File: src/rtl/router_pkg.sv
// Shared router definitions: port count, address width and soft-reset timeout.
package router_pkg;

    localparam int NUM_PORTS        = 4;
    localparam int ADDR_W           = 2;
    localparam int SOFT_RST_TIMEOUT = 30;

    typedef logic [ADDR_W-1:0] port_addr_t;

    function automatic logic [NUM_PORTS-1:0] addr_onehot(input port_addr_t addr);
        addr_onehot = 4'b0001 << addr;
    endfunction

endpackage

File: src/rtl/r_sync_timeout.sv
// One output port's stall counter; emits a single-cycle soft_reset after TIMEOUT
// consecutive stalled cycles and re-arms while the stall persists.
module r_sync_timeout #(
    parameter int TIMEOUT = 30,
    parameter int CNT_W   = 5
) (
    input  logic clk,
    input  logic resetn,
    input  logic vld,
    input  logic rd,
    output logic soft_reset
);

    localparam logic [CNT_W-1:0] LAST_CNT = CNT_W'(TIMEOUT - 1);

    logic             stall_s;
    logic [CNT_W-1:0] cnt_q;
    logic [CNT_W-1:0] cnt_d;
    logic             soft_reset_q;
    logic             soft_reset_d;

    assign stall_s = vld & ~rd;

    // Next-state: any read or empty cycle restarts the count from zero.
    always_comb begin
        cnt_d        = {CNT_W{1'b0}};
        soft_reset_d = 1'b0;
        if (!stall_s) begin
            cnt_d        = {CNT_W{1'b0}};
            soft_reset_d = 1'b0;
        end else if (cnt_q == LAST_CNT) begin
            cnt_d        = {CNT_W{1'b0}};
            soft_reset_d = 1'b1;
        end else begin
            cnt_d        = cnt_q + CNT_W'(1);
            soft_reset_d = 1'b0;
        end
    end

    // Counter and pulse registers.
    always_ff @(posedge clk or negedge resetn) begin
        if (!resetn) begin
            cnt_q        <= {CNT_W{1'b0}};
            soft_reset_q <= 1'b0;
        end else begin
            cnt_q        <= cnt_d;
            soft_reset_q <= soft_reset_d;
        end
    end

    assign soft_reset = soft_reset_q;

endmodule

File: src/rtl/r_sync.sv
// Router synchronizer: latches the header address, steers FIFO writes and
// full status, and times out stalled output ports.
module r_sync
    import router_pkg::*;
#(
    parameter int DATA_W  = 8,
    parameter int TIMEOUT = SOFT_RST_TIMEOUT,
    parameter int CNT_W   = 5
) (
    input  logic              clk,
    input  logic              resetn,
    input  logic              detect_add,
    input  logic [DATA_W-1:0] data_in,
    input  logic              write_enb_reg,
    input  logic              full_0,
    input  logic              full_1,
    input  logic              full_2,
    input  logic              full_3,
    input  logic              empty_0,
    input  logic              empty_1,
    input  logic              empty_2,
    input  logic              empty_3,
    input  logic              read_enb_0,
    input  logic              read_enb_1,
    input  logic              read_enb_2,
    input  logic              read_enb_3,
    output logic [3:0]        write_enb,
    output logic              fifo_full,
    output logic              vld_out_0,
    output logic              vld_out_1,
    output logic              vld_out_2,
    output logic              vld_out_3,
    output logic              soft_reset_0,
    output logic              soft_reset_1,
    output logic              soft_reset_2,
    output logic              soft_reset_3
);

    port_addr_t                addr_q;
    port_addr_t                addr_d;
    logic [NUM_PORTS-1:0]      vld_s;
    logic [NUM_PORTS-1:0]      rd_s;
    logic [NUM_PORTS-1:0]      soft_reset_s;
    logic [DATA_W-1:ADDR_W]    data_unused_s;

    assign data_unused_s = data_in[DATA_W-1:ADDR_W];

    // Address capture on header decode.
    always_comb begin
        addr_d = addr_q;
        if (detect_add) begin
            addr_d = data_in[ADDR_W-1:0];
        end else begin
            addr_d = addr_q;
        end
    end

    // Latched destination address.
    always_ff @(posedge clk or negedge resetn) begin
        if (!resetn) begin
            addr_q <= 2'b00;
        end else begin
            addr_q <= addr_d;
        end
    end

    // Write steering always uses the registered address, even on the decode cycle.
    always_comb begin
        write_enb = 4'b0000;
        if (write_enb_reg) begin
            write_enb = addr_onehot(addr_q);
        end else begin
            write_enb = 4'b0000;
        end
    end

    // Full flag of the addressed FIFO back to the FSM.
    always_comb begin
        fifo_full = 1'b0;
        case (addr_q)
            2'd0:    fifo_full = full_0;
            2'd1:    fifo_full = full_1;
            2'd2:    fifo_full = full_2;
            2'd3:    fifo_full = full_3;
            default: fifo_full = 1'b0;
        endcase
    end

    assign vld_s = {~empty_3, ~empty_2, ~empty_1, ~empty_0};
    assign rd_s  = {read_enb_3, read_enb_2, read_enb_1, read_enb_0};

    assign vld_out_0 = vld_s[0];
    assign vld_out_1 = vld_s[1];
    assign vld_out_2 = vld_s[2];
    assign vld_out_3 = vld_s[3];

    for (genvar p = 0; p < NUM_PORTS; p++) begin : g_timeout
        r_sync_timeout #(
            .TIMEOUT (TIMEOUT),
            .CNT_W   (CNT_W)
        ) u_timeout (
            .clk        (clk),
            .resetn     (resetn),
            .vld        (vld_s[p]),
            .rd         (rd_s[p]),
            .soft_reset (soft_reset_s[p])
        );
    end

    assign soft_reset_0 = soft_reset_s[0];
    assign soft_reset_1 = soft_reset_s[1];
    assign soft_reset_2 = soft_reset_s[2];
    assign soft_reset_3 = soft_reset_s[3];

endmodule

File: config.mk
export PLATFORM = asap7
export DESIGN_NAME = r_sync
export DESIGN_NICKNAME = d
export VERILOG_FILES = /design/src/rtl/router_pkg.sv /design/src/rtl/r_sync_timeout.sv /design/src/rtl/r_sync.sv
export SDC_FILE = /design/constraint.sdc
export NUM_CORES = 1
export LEC_CHECK = 0
export ABC_AREA = 0
export BUFFER_PORTS_ARGS = -buffer_cell BUFx3_ASAP7_75t_R
export CAP_MARGIN = 20
export CORE_MARGIN = 2
export CORE_UTILIZATION = 45
export CORNER = BC
export CTS_CLUSTER_SIZE = 24
export DETAILED_ROUTE_END_ITERATION = 10
export GPL_TIMING_DRIVEN = 0
export MAX_ROUTING_LAYER = M5
export PLACE_DENSITY = 0.79
export SLEW_MARGIN = 20
export SYNTH_ARGS = -nofsm -noshare
export SYNTH_HDL_FRONTEND = slang
export SYNTH_HIERARCHICAL = 1
export SYNTH_MINIMUM_KEEP_SIZE = 0
export SYNTH_SLANG_ARGS = --single-unit
File: constraint.sdc
# times in ps, capacitances in fF
create_clock -name clk -period 330 [get_ports clk]
set_input_delay 0 -clock clk [delete_from_list [all_inputs] [get_ports clk]]
set_output_delay 0 -clock clk [all_outputs]
set_load 0.5 [all_outputs]
File: asap7_excerpts/config.mk
# Excerpt of asap7/config.mk
# A value set with ?= is a default, which the design's own settings replace.
export DONT_USE_CELLS          = *x1p*_ASAP7* *xp*_ASAP7*
export DONT_USE_CELLS          += SDF* ICG*
export IO_PLACER_H             ?= M4
export IO_PLACER_V             ?= M5
export PLACE_DENSITY ?= 0.60
export MIN_ROUTING_LAYER       ?= M2
export MIN_CLK_ROUTING_LAYER   ?= M4
export MAX_ROUTING_LAYER       ?= M7
File: asap7_excerpts/tech.lef
# Excerpt of asap7/lef/asap7_tech_1x_201209.lef
LAYER M1
  TYPE ROUTING ;
  DIRECTION VERTICAL ;
  PITCH 0.036 ;
  WIDTH 0.018 ;
END M1
LAYER M2
  TYPE ROUTING ;
  DIRECTION HORIZONTAL ;
  WIDTH 0.018 ;
  PITCH 0.045 0.036 ;
END M2
LAYER M3
  TYPE ROUTING ;
  DIRECTION VERTICAL ;
  PITCH 0.036 ;
  WIDTH 0.018 ;
END M3
LAYER M4
  TYPE ROUTING ;
  DIRECTION HORIZONTAL ;
  PITCH 0.048 ;
  WIDTH 0.024 ;
END M4
LAYER M5
  TYPE ROUTING ;
  DIRECTION VERTICAL ;
  PITCH 0.048 ;
  WIDTH 0.024 ;
END M5
LAYER M6
  TYPE ROUTING ;
  DIRECTION HORIZONTAL ;
  PITCH 0.064 ;
  WIDTH 0.032 ;
END M6
LAYER M7
  TYPE ROUTING ;
  DIRECTION VERTICAL ;
  PITCH 0.064 ;
  WIDTH 0.032 ;
  TYPE ROUTING ;
  DIRECTION VERTICAL ;
END M7
# Excerpt of asap7/lef/asap7sc7p5t_28_R_1x_220121a.lef
SITE asap7sc7p5t
  CLASS CORE ;
  SIZE 0.054 BY 0.270 ;
END asap7sc7p5t
File: asap7_excerpts/setRC.tcl
# Excerpt of asap7/setRC.tcl
# Resistance in kohm and capacitance in fF, per um of wire. Final timing uses extracted values instead.
set_layer_rc -layer M2 -resistance 4.62311E-02 -capacitance 1.84542E-01
set_layer_rc -layer M3 -resistance 3.63251E-02 -capacitance 1.53955E-01
set_layer_rc -layer M4 -resistance 2.03083E-02 -capacitance 1.89434E-01
set_layer_rc -layer M5 -resistance 1.93005E-02 -capacitance 1.71593E-01
set_layer_rc -layer M6 -resistance 1.18619E-02 -capacitance 1.76146E-01
set_layer_rc -layer M7 -resistance 1.25311E-02 -capacitance 1.47030E-01
set_wire_rc -signal -resistance 3.23151E-02 -capacitance 1.73323E-01
set_wire_rc -clock -resistance 5.13971E-02 -capacitance 1.44549E-01
File: asap7_excerpts/cells.lib
/* Excerpt of the cell library that the flow read, with its values unchanged. It holds, for a
   selection of cell families, the type with the most instances after synthesis (run 1). It also
   covers part of the worst setup path after synthesis (run 1). Delay tables are given for some arcs
   of that path, cut to the rows and columns near its slews and loads. Further tables are examples,
   with their first few index points only. Units and nominal conditions, the same in each file, are
   given once. Other cells, attributes and tables are omitted. */
/* asap7/lib/NLDM/asap7sc7p5t_AO_RVT_FF_nldm_211120.lib.gz */
library (asap7sc7p5t_AO_RVT_FF_nldm_211120) {
  delay_model : table_lookup;
  capacitive_load_unit (1,ff);
  leakage_power_unit : "1pW";
  time_unit : "1ps";
  voltage_unit : "1V";
  nom_temperature : 0;
  nom_voltage : 0.77;
  operating_conditions (PVT_0P77V_0C) {
    process : 1;
    temperature : 0;
    voltage : 0.77;
  }
  lu_table_template (delay_template_7x7_x1) {
    variable_1 : input_net_transition;
    variable_2 : total_output_net_capacitance;
  }
  cell (AOI21x1_ASAP7_75t_R) {
    area : 0.11664;
    pin (Y) {
      direction : output;
      function : "(!A1 * !B) + (!A2 * !B)";
      timing () {
        related_pin : "A1";
        timing_sense : negative_unate;
        timing_type : combinational;
        cell_rise (delay_template_7x7_x1) {
          index_1 ("5, 10, 20");
          index_2 ("0.36, 0.72");
          values ( \
            "5.96814, 7.00437", \
            "6.90835, 8.06032", \
            "8.19471, 9.52115" \
          );
        }
      }
    }
    pin (A1) {
      direction : input;
      capacitance : 1.23979;
    }
    pin (A2) {
      direction : input;
      capacitance : 1.08977;
    }
    pin (B) {
      direction : input;
      capacitance : 1.24162;
    }
  }
}
/* asap7/lib/NLDM/asap7sc7p5t_INVBUF_RVT_FF_nldm_220122.lib.gz */
library (asap7sc7p5t_INVBUF_RVT_FF_nldm_211120) {
  cell (INVx1_ASAP7_75t_R) {
    area : 0.04374;
    leakage_power () {
      value : 32.6162;
    }
    pin (Y) {
      direction : output;
      function : "!A";
    }
    pin (A) {
      direction : input;
      capacitance : 0.683716;
    }
  }
}
/* asap7/lib/NLDM/asap7sc7p5t_SIMPLE_RVT_FF_nldm_211120.lib.gz */
library (asap7sc7p5t_SIMPLE_RVT_FF_nldm_250407) {
  lu_table_template (delay_template_7x7) {
    variable_1 : input_net_transition;
    variable_2 : total_output_net_capacitance;
  }
  cell (AND3x1_ASAP7_75t_R) {
    area : 0.08748;
    cell_leakage_power : 64.4823;
    leakage_power () {
      value : 64.4823;
    }
    pin (Y) {
      direction : output;
      function : "(A * B * C)";
    }
    pin (A) {
      direction : input;
      capacitance : 0.653322;
    }
    pin (B) {
      direction : input;
      capacitance : 0.612447;
    }
    pin (C) {
      direction : input;
      capacitance : 0.645417;
    }
  }
  cell (NAND2x1_ASAP7_75t_R) {
    area : 0.08748;
    cell_leakage_power : 73.0228;
    leakage_power () {
      value : 73.0228;
    }
    pin (Y) {
      direction : output;
      function : "(!A) + (!B)";
    }
    pin (A) {
      direction : input;
      capacitance : 1.07898;
    }
    pin (B) {
      direction : input;
      capacitance : 1.08055;
    }
  }
  cell (OR3x1_ASAP7_75t_R) {
    area : 0.08748;
    pin (Y) {
      direction : output;
      function : "(A) + (B) + (C)";
      timing () {
        related_pin : "A";
        timing_sense : positive_unate;
        timing_type : combinational;
        cell_fall (delay_template_7x7) {
          index_1 ("20, 40");
          index_2 ("0.72, 1.44, 2.88, 5.76");
          values ( \
            "22.079, 24.6317, 28.8915, 36.2849", \
            "26.5332, 29.1725, 33.542, 41.0852" \
          );
        }
      }
      timing () {
        related_pin : "C";
        timing_sense : positive_unate;
        timing_type : combinational;
        cell_fall (delay_template_7x7) {
          index_1 ("10, 20, 40");
          index_2 ("0.72, 1.44");
          values ( \
            "20.6325, 23.1986", \
            "22.3352, 24.8895", \
            "24.8863, 27.5249" \
          );
        }
      }
    }
    pin (A) {
      direction : input;
      capacitance : 0.653695;
    }
    pin (B) {
      direction : input;
      capacitance : 0.613187;
    }
    pin (C) {
      direction : input;
      capacitance : 0.646268;
    }
  }
}
/* asap7/lib/NLDM/asap7sc7p5t_SEQ_RVT_FF_nldm_220123.lib */
library (asap7sc7p5t_SEQ_RVT_FF_nldm_220123) {
  lu_table_template (delay_template_7x7) {
    variable_1 : input_net_transition;
    variable_2 : total_output_net_capacitance;
  }
  power_lut_template (passive_power_template_7x1) {
    variable_1 : input_transition_time;
  }
  cell (DFFASRHQNx1_ASAP7_75t_R) {
    area : 0.37908;
    leakage_power () {
      value : 190.671;
    }
    pin (QN) {
      direction : output;
      function : "IQN";
      timing () {
        related_pin : "CLK";
        timing_sense : non_unate;
        timing_type : rising_edge;
        cell_fall (delay_template_7x7) {
          index_1 ("5, 10");
          index_2 ("2.88, 5.76");
          values ( \
            "46.7566, 56.3899", \
            "48.2945, 57.9249" \
          );
        }
      }
    }
    pin (CLK) {
      direction : input;
      capacitance : 0.503152;
      internal_power () {
        when : "(!D * !RESETN * !SETN * !QN)";
        rise_power (passive_power_template_7x1) {
          index_1 ("5, 10, 20");
          values ( \
            "0.3345, 0.32966, 0.324972" \
          );
        }
      }
    }
    pin (D) {
      direction : input;
      capacitance : 0.623429;
    }
    pin (RESETN) {
      direction : input;
      capacitance : 0.802909;
    }
    pin (SETN) {
      direction : input;
      capacitance : 1.16446;
    }
    ff (IQN,IQNN) {
      clear : "!SETN";
      clocked_on : "CLK";
      next_state : "!D";
      preset : "!RESETN";
    }
  }
}
-- After elaboration in Yosys (flattened, before gate mapping)
Index checks and enable logic that the tools add are counted.
- logic and storage cells: 52
- latch bits: 0
- bits in registers: 26
- ROM bits: 0
- memory bits (writable): 0
- memories kept: 0
- bits of input ports: 24
- shifts and indexed selects: 1
- add/sub/neg operators: 4
- multiplexer cells: 18
- divide/modulo/power cells: 0
- equality and inequality tests: 7
- order comparisons: 0
- reduce and logical (&&, ||, !) cells: 1
- $mul: 0
- bitwise gates (word level): 12
- operators by type and width (kind ; number):
    5-bit 2-to-1 mux ; 8
    5-bit by 1-bit adder with 5-bit output (second input constant) ; 4
    5-bit == test (second input constant) ; 4
    1-bit 2-to-1 mux ; 8
    1-bit inverter ; 8
    1-bit bitwise AND ; 4
    2-bit == test (second input constant) ; 2
    4-bit 2-to-1 mux ; 1
    1-bit case mux with 4 select lines ; 1
    1-bit by 2-bit left shift with 4-bit output (first input constant) ; 1
    2-bit by 1-bit == test with 1-bit output (second input constant) ; 1
    2-bit zero test ; 1

-- Depth between registers and ports, before layout
Gate-level depths: netlist (run 1).
- depth in word-level cells: 3
- depth in mapped cells: 4

-- Cells and area by module
The synthesis (run 1) kept the hierarchy.
- modules (own cells, without submodules) (module ; cells an instance ; area each (sq um) ; times used):
    r_sync_timeout ; 34 ; 4.680 ; 4
    r_sync ; 25 ; 2.552 ; 1

-- Least setup slack after synthesis (run 1)
No wires, ideal clock.
- path type: register to register
- from: register g_timeout[0].u_timeout.cnt_q[3]
- to: register g_timeout[0].u_timeout.cnt_q[4]
- cell stages (with the launch flop): 4
- buffers on the path: 0
- clock period less this slack: 125.3 ps
- data arrival time: 110.2 ps
- setup slack: 204.7 ps
- setup time: 15.1 ps
- path through: DFFASRHQNx1 OR3x1 OR3x1 AOI21x1
- cells in the longest elaborated chain, start to end: 3
- elaborated cells between the ends (all ways): 4
- those cells by class: add/sub: 1; eq/ne: 1; mux: 2
- ends and longest elaborated chain (item ; line ; RTL):
    start: declaration ; r_sync_timeout.sv:17 ; logic [CNT_W-1:0] cnt_q;
    start signal: assignment ; r_sync_timeout.sv:43 ; cnt_q <= {CNT_W{1'b0}};
    start signal: assignment ; r_sync_timeout.sv:46 ; cnt_q <= cnt_d;
    5-bit by 1-bit adder with 5-bit output / 5-bit == test (equally long branches) ; r_sync_timeout.sv:35, r_sync_timeout.sv:31 ;
    5-bit 2-to-1 mux * ; r_sync_timeout.sv:31 ; end else if (cnt_q == LAST_CNT) begin
    5-bit 2-to-1 mux * ; r_sync_timeout.sv:28 ; if (!stall_s) begin
    named net g_timeout[0].u_timeout.cnt_d[4] ; r_sync_timeout.sv:18 ; logic [CNT_W-1:0] cnt_d;
The timed path passes the listed nets; every way through them passes the cells marked *.
A chain may end at the register's enable or synchronous reset.

-- Worst setup path after layout (run 1)
- from: register addr_q[0]
- to: output fifo_full
- cells in the longest elaborated chain, start to end: 2
- elaborated cells between the ends (all ways): 5
- those cells by class: eq/ne: 3; mux: 1; reduce/logical: 1
- ends and longest elaborated chain (item ; line ; RTL):
    start: declaration ; r_sync.sv:39 ; port_addr_t addr_q;
    start signal: assignment ; r_sync.sv:63 ; addr_q <= addr_d;
    2-bit == test, or another cell as far along ; r_sync.sv:80 ; case (addr_q)
    1-bit case mux with 4 select lines * ; r_sync.sv:80 ;
    end: declaration ; r_sync.sv:28 ; output logic fifo_full,
Every way passes the cells marked *; elsewhere a longest branch is shown, timed or not.

-- Use of the excerpt's cells after synthesis (run 1)
- cells by type (cell ; number ; total area (sq um)):
    INVx1 ; 32 ; 1.400
    DFFASRHQNx1 ; 26 ; 9.856
    AND3x1 ; 16 ; 1.400
    NAND2x1 ; 14 ; 1.225
    OR3x1 ; 12 ; 1.050
    AOI21x1 ; 8 ; 0.933
    types not in the excerpt (12) ; 53 ; 5.409
    total ; 161 ; 21.272

-- Slew, load and delay along the worst setup path after synthesis (run 1)
No wires, ideal clock.
- path type: register to register
- clock arrival at the launching flip-flop: 0.0 ps
- arc by arc (cell ; pins ; transitions ; input transition (ps) ; fanout ; load capacitance (fF) ; cell delay (ps)):
    DFFASRHQNx1 ; CLK to QN ; rise to fall ; 0.0 ; 5 ; 4.42 ; 50.4
    OR3x1 ; A to Y ; fall to fall ; 34.1 ; 2 ; 1.73 ; 28.7
    OR3x1 ; C to Y ; fall to fall ; 14.0 ; 1 ; 1.24 ; 23.2
    AOI21x1 ; A1 to Y ; fall to rise ; 11.2 ; 1 ; 0.62 ; 7.9
- data arrival time: 110.2 ps
- data required time: 314.9 ps
- setup slack: 204.7 ps

==> results of run 1 <==
stage by stage:
step,setup slack [ps],power [uW],std cells
after global routing,160,190,299
after global placement,200,114,260
after detailed placement,198,114,260
after CTS,168,184,299
after floorplan,205,99.5,182
final,168,183,299
where the power goes:
group / switching (uW) / total, uW / internal (uW)
Sequential: 3.20 / 75.1 / 71.9
Clock: 35.1 / 61.3 / 26.1
Combinational: 21.1 / 46.6 / 25.5
path summary, 6_finish.rpt:
kind / endpoint / startpoint / cells after the start / slack [ps]
max reg2reg: g_timeout[3].u_timeout/cnt_q[4] / g_timeout[3].u_timeout/cnt_q[0] / 3 / 193
min in group clk: addr_q[1] / detect_add / 5 / 3
max: fifo_full / addr_q[0] / 4 / 168
max in group asynchronous: addr_q[1] / resetn / 4 / 304
min reg2reg: g_timeout[1].u_timeout/soft_reset / g_timeout[1].u_timeout/cnt_q[1] / 2 / 57
min: g_timeout[0].u_timeout/soft_reset / resetn / 4 / 1
kinds of logic (layout without fill, tap and decap cells):
group / after synthesis / count (layout)
compound gates: 32 / 32
buf+inv: 37 / 106
flops: 26 / 26
other cells: 5 / 26
simple gates: 61 / 61
sequential cells by signal (all words and copies together), names as in the netlist:
| register | count |
|---|---|
| addr_q | 2 |
| g_timeout.u_timeout/cnt_q | 20 |
| g_timeout.u_timeout/soft_reset | 4 |
worst min-delay path: stages:
cell and delay (ps):
BUFx2 10, BUFx2 12, BUFx3 11, BUFx2 36
final cells by class:
cell class              count  area (um2)
well taps                  48        1.40
tie cells                  26        1.14
multi-input cells          93        9.19
repair buffers             65        5.18
clock buffers               4       0.394
flip-flops and latches     26        9.86
plain buffers               5       0.612
inverters                  32        1.40
fillers                   252        14.9
Yosys cell counts (all sizes together):
library cell,instances,share of area [%]
AND4,4,1.9
AOI211,4,3.3
NAND2,14,5.8
NOR2,7,3.2
OA211,2,1.1
AND2,8,3.3
AOI21,8,4.4
OA21,12,5.8
AO21,2,0.82
AND3,16,6.6
TIEHI,5,1.0
BUF,5,2.9
OR3,12,4.9
INV,32,6.6
DFFASRHQN,26,46
OAI21,4,2.2
metal layers:
metal / vias up / track usage, % / wire length, um
M5: 0 / 2.25 / 22
M1: 668 / - / -
M7: - / - / 0
M3: 68 / 7.69 / 183
M2: 903 / 9.23 / 155
M4: 22 / 1.16 / 28
M6: 0 / - / 0
cell usage in the layout (no fill, tap or decap), drive strengths merged:
cell type / count
BUF: 74
AND4: 4
AO21: 2
DFFASRHQN: 26
NOR2: 7
AND2: 8
AOI211: 4
AND3: 16
OA21: 12
INV: 32
OR3: 12
OAI21: 4
NAND2: 14
TIEHI: 26
OA211: 2
AOI21: 8
timing repair:
item,CTS,global route
gates resized for setup,0,0
hold buffers,35,0
hold endpoints to repair,52,0
==> metrics.md, run 1 <==
| Metric | Value |
|---|---|
| Die width | `10.9 um` |
| Post-synth cell types | `18` |
| Worst skew pair latency | `37 ps` |
| Critical path class | `register to output pin` |
| Gr usage total | `5.40%` |
| IO Pins | `37` |
| Power per Cell Area | `6270 nW/um2` |
| Crit path cell chain | `INVx1 -> OA211x2 -> NOR2x2 -> BUFx3` |
| YS warnings | `36` |
| Unrepaired setup endpoints after global routing | `false` |
| Share of synthesized cell area in and, or, nand and nor gates | `25.6%` |
| Setup Buffers After CTS | `0` |
| Crit path max fanout | `5` |
| Req. time, crit path | `~330 ps` |
| Total of max-cap violations | `0` |
| Vias in the first global route | `1,480` |
| First-pass GRT wire length | `661 um` |
| Placed Area | `26.2 um2` |
| Cell area after layout | `29.2 um2` |
| Largest net degree at the start of global routing | `27` |
| WL/cell | `around 1.3 um` |
| HP Class | `input port to async pin` |
| Layout cell share with drive strength beyond 1 | `38.6%` |
| Final Max Tran Viols | `0` |
| Max Freq | `around 6200 MHz` |
| Sink Count | `26` |
| TritonCTS clock tree | `built` |
| Clk_skew | `~2.9 ps` |
| Antenna cells | `0` |
| Nets@finish | `276` |
| Slowest cell on crit path | `DFFASRHQNx1` |
| Pre-Repair DR Iteration Count | `4` |
| Tmin final | `between 150 and 200 ps` |
| Initial drt markers | `46` |
| Gr ovfl total | `0` |
| Largest family of logic cells by synthesized area | `simple AND/OR/NAND/NOR gates` |
| Syn-to-layout area delta | `37.1%` |
| IO buf count | `30` |
| Crit path buffers/inverters | `2` |
| VDD IR max | `between 1500 and 2000 uV` |
| Routed Antenna Nets | `0` |
| Synth Register Bits | `26` |
| Initial Utilization | `about 48%` |
| Worst slew pin tran | `87.9 ps` |
| Netlist Area Pre-Place | `~21 um2` |
| Complex-gate fraction of the synthesized area | `approximately 18%` |
| Worst path max stage delay | `57 ps` |
| Maximum clock path buffer count | `2` |
| Total wire length | `390 um` |
| XOR/XNOR share of the synthesized area | `0%` |
| Crit path max-delay family | `flip-flops` |
| Clock slew at reported path FFs | `32 ps` |
| CTS root buf | `BUFx2` |
| Sequential share of the synthesized area | `46.3%` |
| Vias/cell | `~5.6` |
| Vias | `1,661` |
| Period utilisation layout | `48.9%` |
| Final Util | `66.1%` |
| Final Hold Viols | `0` |
| Rows | `24` |
| DR DRC count | `0` |
| Die height | `10.9 um` |
| Endpoints failing setup | `0` |
| Adder-cell area share of the yosys netlist | `0%` |
| Pleak | `0.0141 uW` |
| GP Congestion | `0.554` |
| CP Data Arrival Time | `between 150 and 200 ps` |
| CP endpoint kind | `output pin` |
| Htree depth | `1` |
| Setup TNS | `0 ps` |
| TritonCTS buffer count | `3` |
| Post-Synthesis Cells | `161` |
| Status | `finished, final reports clean` |
| Final HPWL DP | `between 200 and 300 um` |
| WHS | `1.07 ps` |
| Post-synthesis average cell area | `0.132 um2` |
| Core area | `44.1 um2` |
| Area of the die | `118 um2` |
| CP startpoint kind | `register` |
| Slew Limit Headroom | `between 70% and 80%` |
Power figures use the tool's default switching activity.
==> run 2, diff against run 1 <==
Clock period 330 ps to 160 ps, I/O delays scaled along.
==> run 2 against run 1 <==
Net effect: routed wire length increased by 0.51%; global-route usage about the same; non-clock buffer count increased by 2; core utilization increased by 0.40 points; final cell count increased by 0.67%; total power increased by 110%; critical endpoint unchanged; largest cell class unchanged; largest power group unchanged.
==> metrics.md, run 2 (synthesized netlist as in run 1, its figures left out) <==
| Metric | Value |
|---|---|
| Status | `finished, final reports clean` |
| Final Util | `66.5%` |
| Final worst slack | `5.60 ps` |
| Placed Instances | `260` |
| Syn-to-layout area delta | `37.9%` |
| Maximum clock path buffer count | `2` |
| Worst slew pin tran | `~87 ps` |
| IO Pins | `37` |
| Period utilisation layout | `a little over nine tenths` |
| DR DRC count | `0` |
| Power per Cell Area | `roughly 13,000 nW/um2` |
| TritonCTS buffer count | `3` |
| Final HPWL DP | `284 um` |
| Sw power | `123 uW` |
| Endpoints failing setup | `0` |
| Slew Limit Headroom | `72.9%` |
| HP Class | `input port to async pin` |
| Unrepaired setup endpoints after global routing | `true` |
| Initial Utilization | `48.2%` |
| CTS root buf | `BUFx2` |
| Gr ovfl total | `0` |
| Layout cell share with drive strength beyond 1 | `39.1%` |
| Sw frac | `32.4%` |
| Pre-CTS WS | `around 28 ps` |
| Tmin final | `154 ps` |
| Gate power share | `between 20% and 30%` |
| Internal power | `257 uW` |
| Routed length on M4 | `30 um` |
| Number of fill cells | `253` |
| Crit path max fanout | `8` |
| CP endpoint kind | `output pin` |
| Flop2flop setup slack | `23 ps` |
| WHS | `1.86 ps` |
| Pleak | `0.0142 uW` |
| Initial drt markers | `42` |
| GP Congestion | `0.554` |
| Commonest cells after routing, fill and taps aside | `38 x BUFx2, 32 x INVx1, 32 x BUFx3` |
| Largest reg by FF count | `g_timeout.u_timeout/cnt_q` |
| Vias in the first global route | `1,482` |
| Non-Filler Instances | `301` |
| Sink Count | `26` |
| TritonCTS clock tree | `built` |
| Htree depth | `1` |
| Post-CTS sizing | `0` |
| Gr usage total | `between 5 and 6%` |
| WL M2 | `153 um` |
| Clock group share of total power | `about a third` |
| WL/cell | `1.30 um` |
| Clock slew at reported path FFs | `approximately 32 ps` |
| M3 WL | `185 um` |
| Placed Area | `~26 um2` |
| Die height | `roughly 11 um` |
| Final Hold Viols | `0` |
| Worst skew pair latency | `roughly 37 ps` |
| Routed Antenna Nets | `0` |
| Total of max-cap violations | `0` |
| Critical path class | `register to output pin` |
| Die width | `between 10 and 15 um` |
| Nets@finish | `278` |
| Clk_skew | `2.88 ps` |
| Cell area after layout | `29.3 um2` |
| Max Freq | `6480 MHz` |
| Area of the die | `118 um2` |
| Largest net degree at the start of global routing | `27` |
| Core area | `around 44 um2` |
| Rows | `24` |
| IO buf count | `30` |
| Sequential share of power | `40.6%` |
| Req. time, crit path | `160 ps` |
| Total wire length | `~400 um` |
| CP startpoint kind | `register` |
| CP Data Arrival Time | `154 ps` |
| Most common cell after layout, fill and taps aside | `BUFx2` |
| Antenna cells | `0` |
| VDD IR max | `4110 uV` |
| First-pass GRT wire length | `661 um` |
| Number of flip-flops in the largest register | `20` |
| Final Max Tran Viols | `0` |
| Pre-Repair DR Iteration Count | `4` |
| Vias/cell | `5.53` |
| Vias | `1,664` |
[run 2: power by group through the flow]
stage	clock network [uW]	logic, uW	registers, uW
finish	126	99.4	154
floorplan	0	46.5	159
global placement	0	75.7	159
detailed placement	0	76.3	160
global route	136	105	155
CTS	129	97.8	154
[run 2: critical path: stages, from the launching register on]
cell and delay, ps:
DFFASRHQNx1 47, BUFx6f 17, NAND2x1 6, OA211x2 28, NOR2x2 8, BUFx3 12
[run 2: cell type report]
type	count	area (um2)	area share [%]
well taps	48	1.40	4.77
tie cells	26	1.14	3.88
multi-input cells	93	9.19	31.3
inverters	32	1.40	4.77
repair buffers	67	5.35	18.2
plain buffers	5	0.612	2.09
clock buffers	4	0.394	1.34
flip-flops and latches	26	9.86	33.6
[run 2: final timing paths]
check	start	cells after the start	end
worst max-delay path	addr_q[1]	5	fifo_full
worst min-delay path	resetn	4	g_timeout[0].u_timeout/cnt_q[3]
worst max register to register	g_timeout[3].u_timeout/cnt_q[0]	3	g_timeout[3].u_timeout/cnt_q[4]
worst min register to register	g_timeout[1].u_timeout/cnt_q[1]	2	g_timeout[1].u_timeout/soft_reset
max in group asynchronous	resetn	4	addr_q[1]
min in group clk	detect_add	5	addr_q[1]
[run 2: stage by stage]
step	power, uW	setup TNS (ps)
6_report	380	0
3_5_place_dp	236	0
3_3_place_gp	235	0
2_1_floorplan	205	0
4_1_cts	381	0
5_1_grt	395	-0.641
[run 2: per-layer routing]
metal | global-route usage [%] | vias up | share of wire (%)
M4 | 1.16 | 22 | 7.7
M2 | 9.23 | 894 | 39
M1 | - | 672 | -
M7 | - | - | 0
M3 | 7.71 | 76 | 47
M5 | 2.25 | 0 | 5.9
M6 | - | 0 | 0
[run 2: repair_timing]
action | 4_1_cts | 5_1_grt
endpoints found under the setup margin | 1 | 1
hold endpoints to repair | 52 | 0
setup buffers | 1 | 1
hold buffers | 35 | 0
==> run 3, diff against run 2 <==
Settings changed: SETUP_SLACK_MARGIN set to 50.0.
==> run 3 against run 2 <==
Net effect: the run now ends with hold timing unresolved; combinational power grew 9.7%; clock power shrank 14%; first-iteration DRC count rose by 24%; sequential share of layout area shrank 2.7 points; largest cell class unchanged; hold slack lost 3.2 ps; die area stayed put; critical path type unchanged; critical path depth is the same; total power fell by 2.3%; cell area grew 8.8%.
==> metrics.md, run 3 (synthesized netlist as in run 1, its figures left out) <==
| Metric | Value |
|---|---|
| TritonCTS clock tree | `built` |
| Largest net degree at the start of global routing | `27` |
| Most common cell after layout, fill and taps aside | `BUFx3` |
| Cell area after layout | `31.9 um2` |
| Pre-CTS WS | `around 30 ps` |
| WHS | `-1.34 ps` |
| Vias | `approximately 1,800` |
| Period utilisation layout | `98.1%` |
| CTS root buf | `BUFx2` |
| Non-Filler Instances | `between 300 and 400` |
| Area of the die | `118 um2` |
| Pleak | `roughly 0.018 uW` |
| Final HPWL DP | `286 um` |
| Commonest cells after routing, fill and taps aside | `59 x BUFx3, 41 x BUFx2, 28 x INVx1` |
| Crit path from | `addr_q[1]` |
| Number of flip-flops in the largest register | `20` |
| HP Class | `input port to async pin` |
| Worst slew pin tran | `86.8 ps` |
| Placed Instances | `260` |
| Vias in the first global route | `1,710` |
| Clk_skew | `4.12 ps` |
| Unrepaired setup endpoints after global routing | `true` |
| Crit path max fanout | `7` |
| Die width | `10.9 um` |
| Multi-input gate area | `9.24 um2` |
| CP endpoint kind | `output pin` |
| Antenna cells | `0` |
| GP Congestion | `0.565` |
| Tmin final | `157 ps` |
| Syn-to-layout area delta | `50.1%` |
| Total wire length | `444 um` |
| Endpoints failing setup | `0` |
| Maximum clock path buffer count | `2` |
| Req. time, crit path | `160 ps` |
| Sink Count | `26` |
| Nets@finish | `308` |
| Initial drt markers | `52` |
| Rows | `24` |
| IO Pins | `37` |
| Worst skew pair latency | `39 ps` |
| Status | `finished, violations left` |
| Critical path class | `register to output pin` |
| Power per Cell Area | `11,600 nW/um2` |
| Die height | `~11 um` |
| VDD IR max | `3090 uV` |
| Final Max Tran Viols | `0` |
| Routed Antenna Nets | `0` |
| Final worst slack | `3.10 ps` |
| Gr usage total | `6.17%` |
| CP startpoint kind | `register` |
| Failing checks | `hold timing` |
| Number of fill cells | `225` |
| Gr ovfl total | `0` |
| Setup TNS | `0 ps` |
| Htree depth | `1` |
| Clock slew at reported path FFs | `35 ps` |
| TritonCTS buffer count | `3` |
| Total of max-cap violations | `0` |
| Max Freq | `6370 MHz` |
| Slew Limit Headroom | `between 70% and 80%` |
| Worst r2r src | `g_timeout[2].u_timeout/cnt_q[0]` |
| Largest reg by FF count | `g_timeout.u_timeout/cnt_q` |
| CP Data Arrival Time | `157 ps` |
| WL/cell | `1.34 um` |
| Core area | `44.1 um2` |
| Final Hold Viols | `4` |
| Placed Area | `26.2 um2` |
| Layout cell share with drive strength beyond 1 | `between 40% and 50%` |
| First-pass GRT wire length | `759 um` |
| Initial Utilization | `around half` |
| Reg area | `9.86 um2` |
| Vias/cell | `5.41` |
| Pre-Repair DR Iteration Count | `3` |
| DR DRC count | `0` |
| IO buf count | `30` |
-- run 3: changes by cell type in the layout (fill, tap and decap cells not counted), moves of 3 or more --
cell	before	now
BUFx3	32	59
INVx2	0	4
BUFx2	38	41
INVx1	32	28
-- run 3: critical path, stage by stage (launching register included) --
cell	delay, ps
DFFASRHQNx1	48
BUFx6f	16
NAND2x1	6
OA211x2	27
NOR2x2	7
BUFx3	12
-- run 3: area by class of cell --
type | count | share of cell area [%]
multi-input cells | 93 | 28.9
tie cells | 26 | 3.56
clock inverters | 1 | 0.228
clock buffers | 3 | 0.685
plain buffers | 5 | 1.92
well taps | 48 | 4.38
repair buffers | 97 | 24.8
inverters | 32 | 4.57
flip-flops and latches | 26 | 30.9
-- run 3: per-layer routing --
layer / wire (um) / GRT usage, % / share of wire, % / up-vias
M1: - / - / - / 732
M2: 177 / 10.8 / 40 / 961
M3: 217 / 9.13 / 49 / 84
M4: 35 / 1.43 / 7.9 / 13
M5: 14 / 1.70 / 3.2 / 0
M6: 0 / - / 0 / 0
M7: 0 / - / 0 / -
-- run 3: what timing repair did --
item / CTS / global route
hold endpoints to repair: 52 / 0
hold buffers: 39 / 0
setup buffers: 24 / 4
gates resized for setup: 4 / 2
endpoints found under the setup margin: 22 / 27
cloned: 0 / 0
pin swaps: 8 / 14
-- run 3: final timing paths --
path | depth (start not counted) | end | slack [ps]
worst max-delay path | 5 | fifo_full | 3
worst max register to register | 3 | g_timeout[2].u_timeout/cnt_q[4] | 28
max in group asynchronous | 4 | g_timeout[2].u_timeout/cnt_q[4] | 135
min in group clk | 6 | g_timeout[1].u_timeout/cnt_q[4] | 2
worst min register to register | 2 | g_timeout[3].u_timeout/cnt_q[2] | 58
worst min-delay path | 4 | g_timeout[3].u_timeout/cnt_q[0] | -1
-- run 3: per-stage QoR --
step                      util, %  power [uW]
after global placement       59.5         235
after detailed placement     59.5         236
after CTS                    71.6         369
after floorplan                 -         205
after global routing         72.4         384
final                        72.4         371
-- run 3: power breakdown --
part           internal [uW]  leakage, uW  switching [uW]
registers                148      0.00266            5.05
logic                   61.0       0.0152            48.5
clock network           29.6     0.000179            78.9
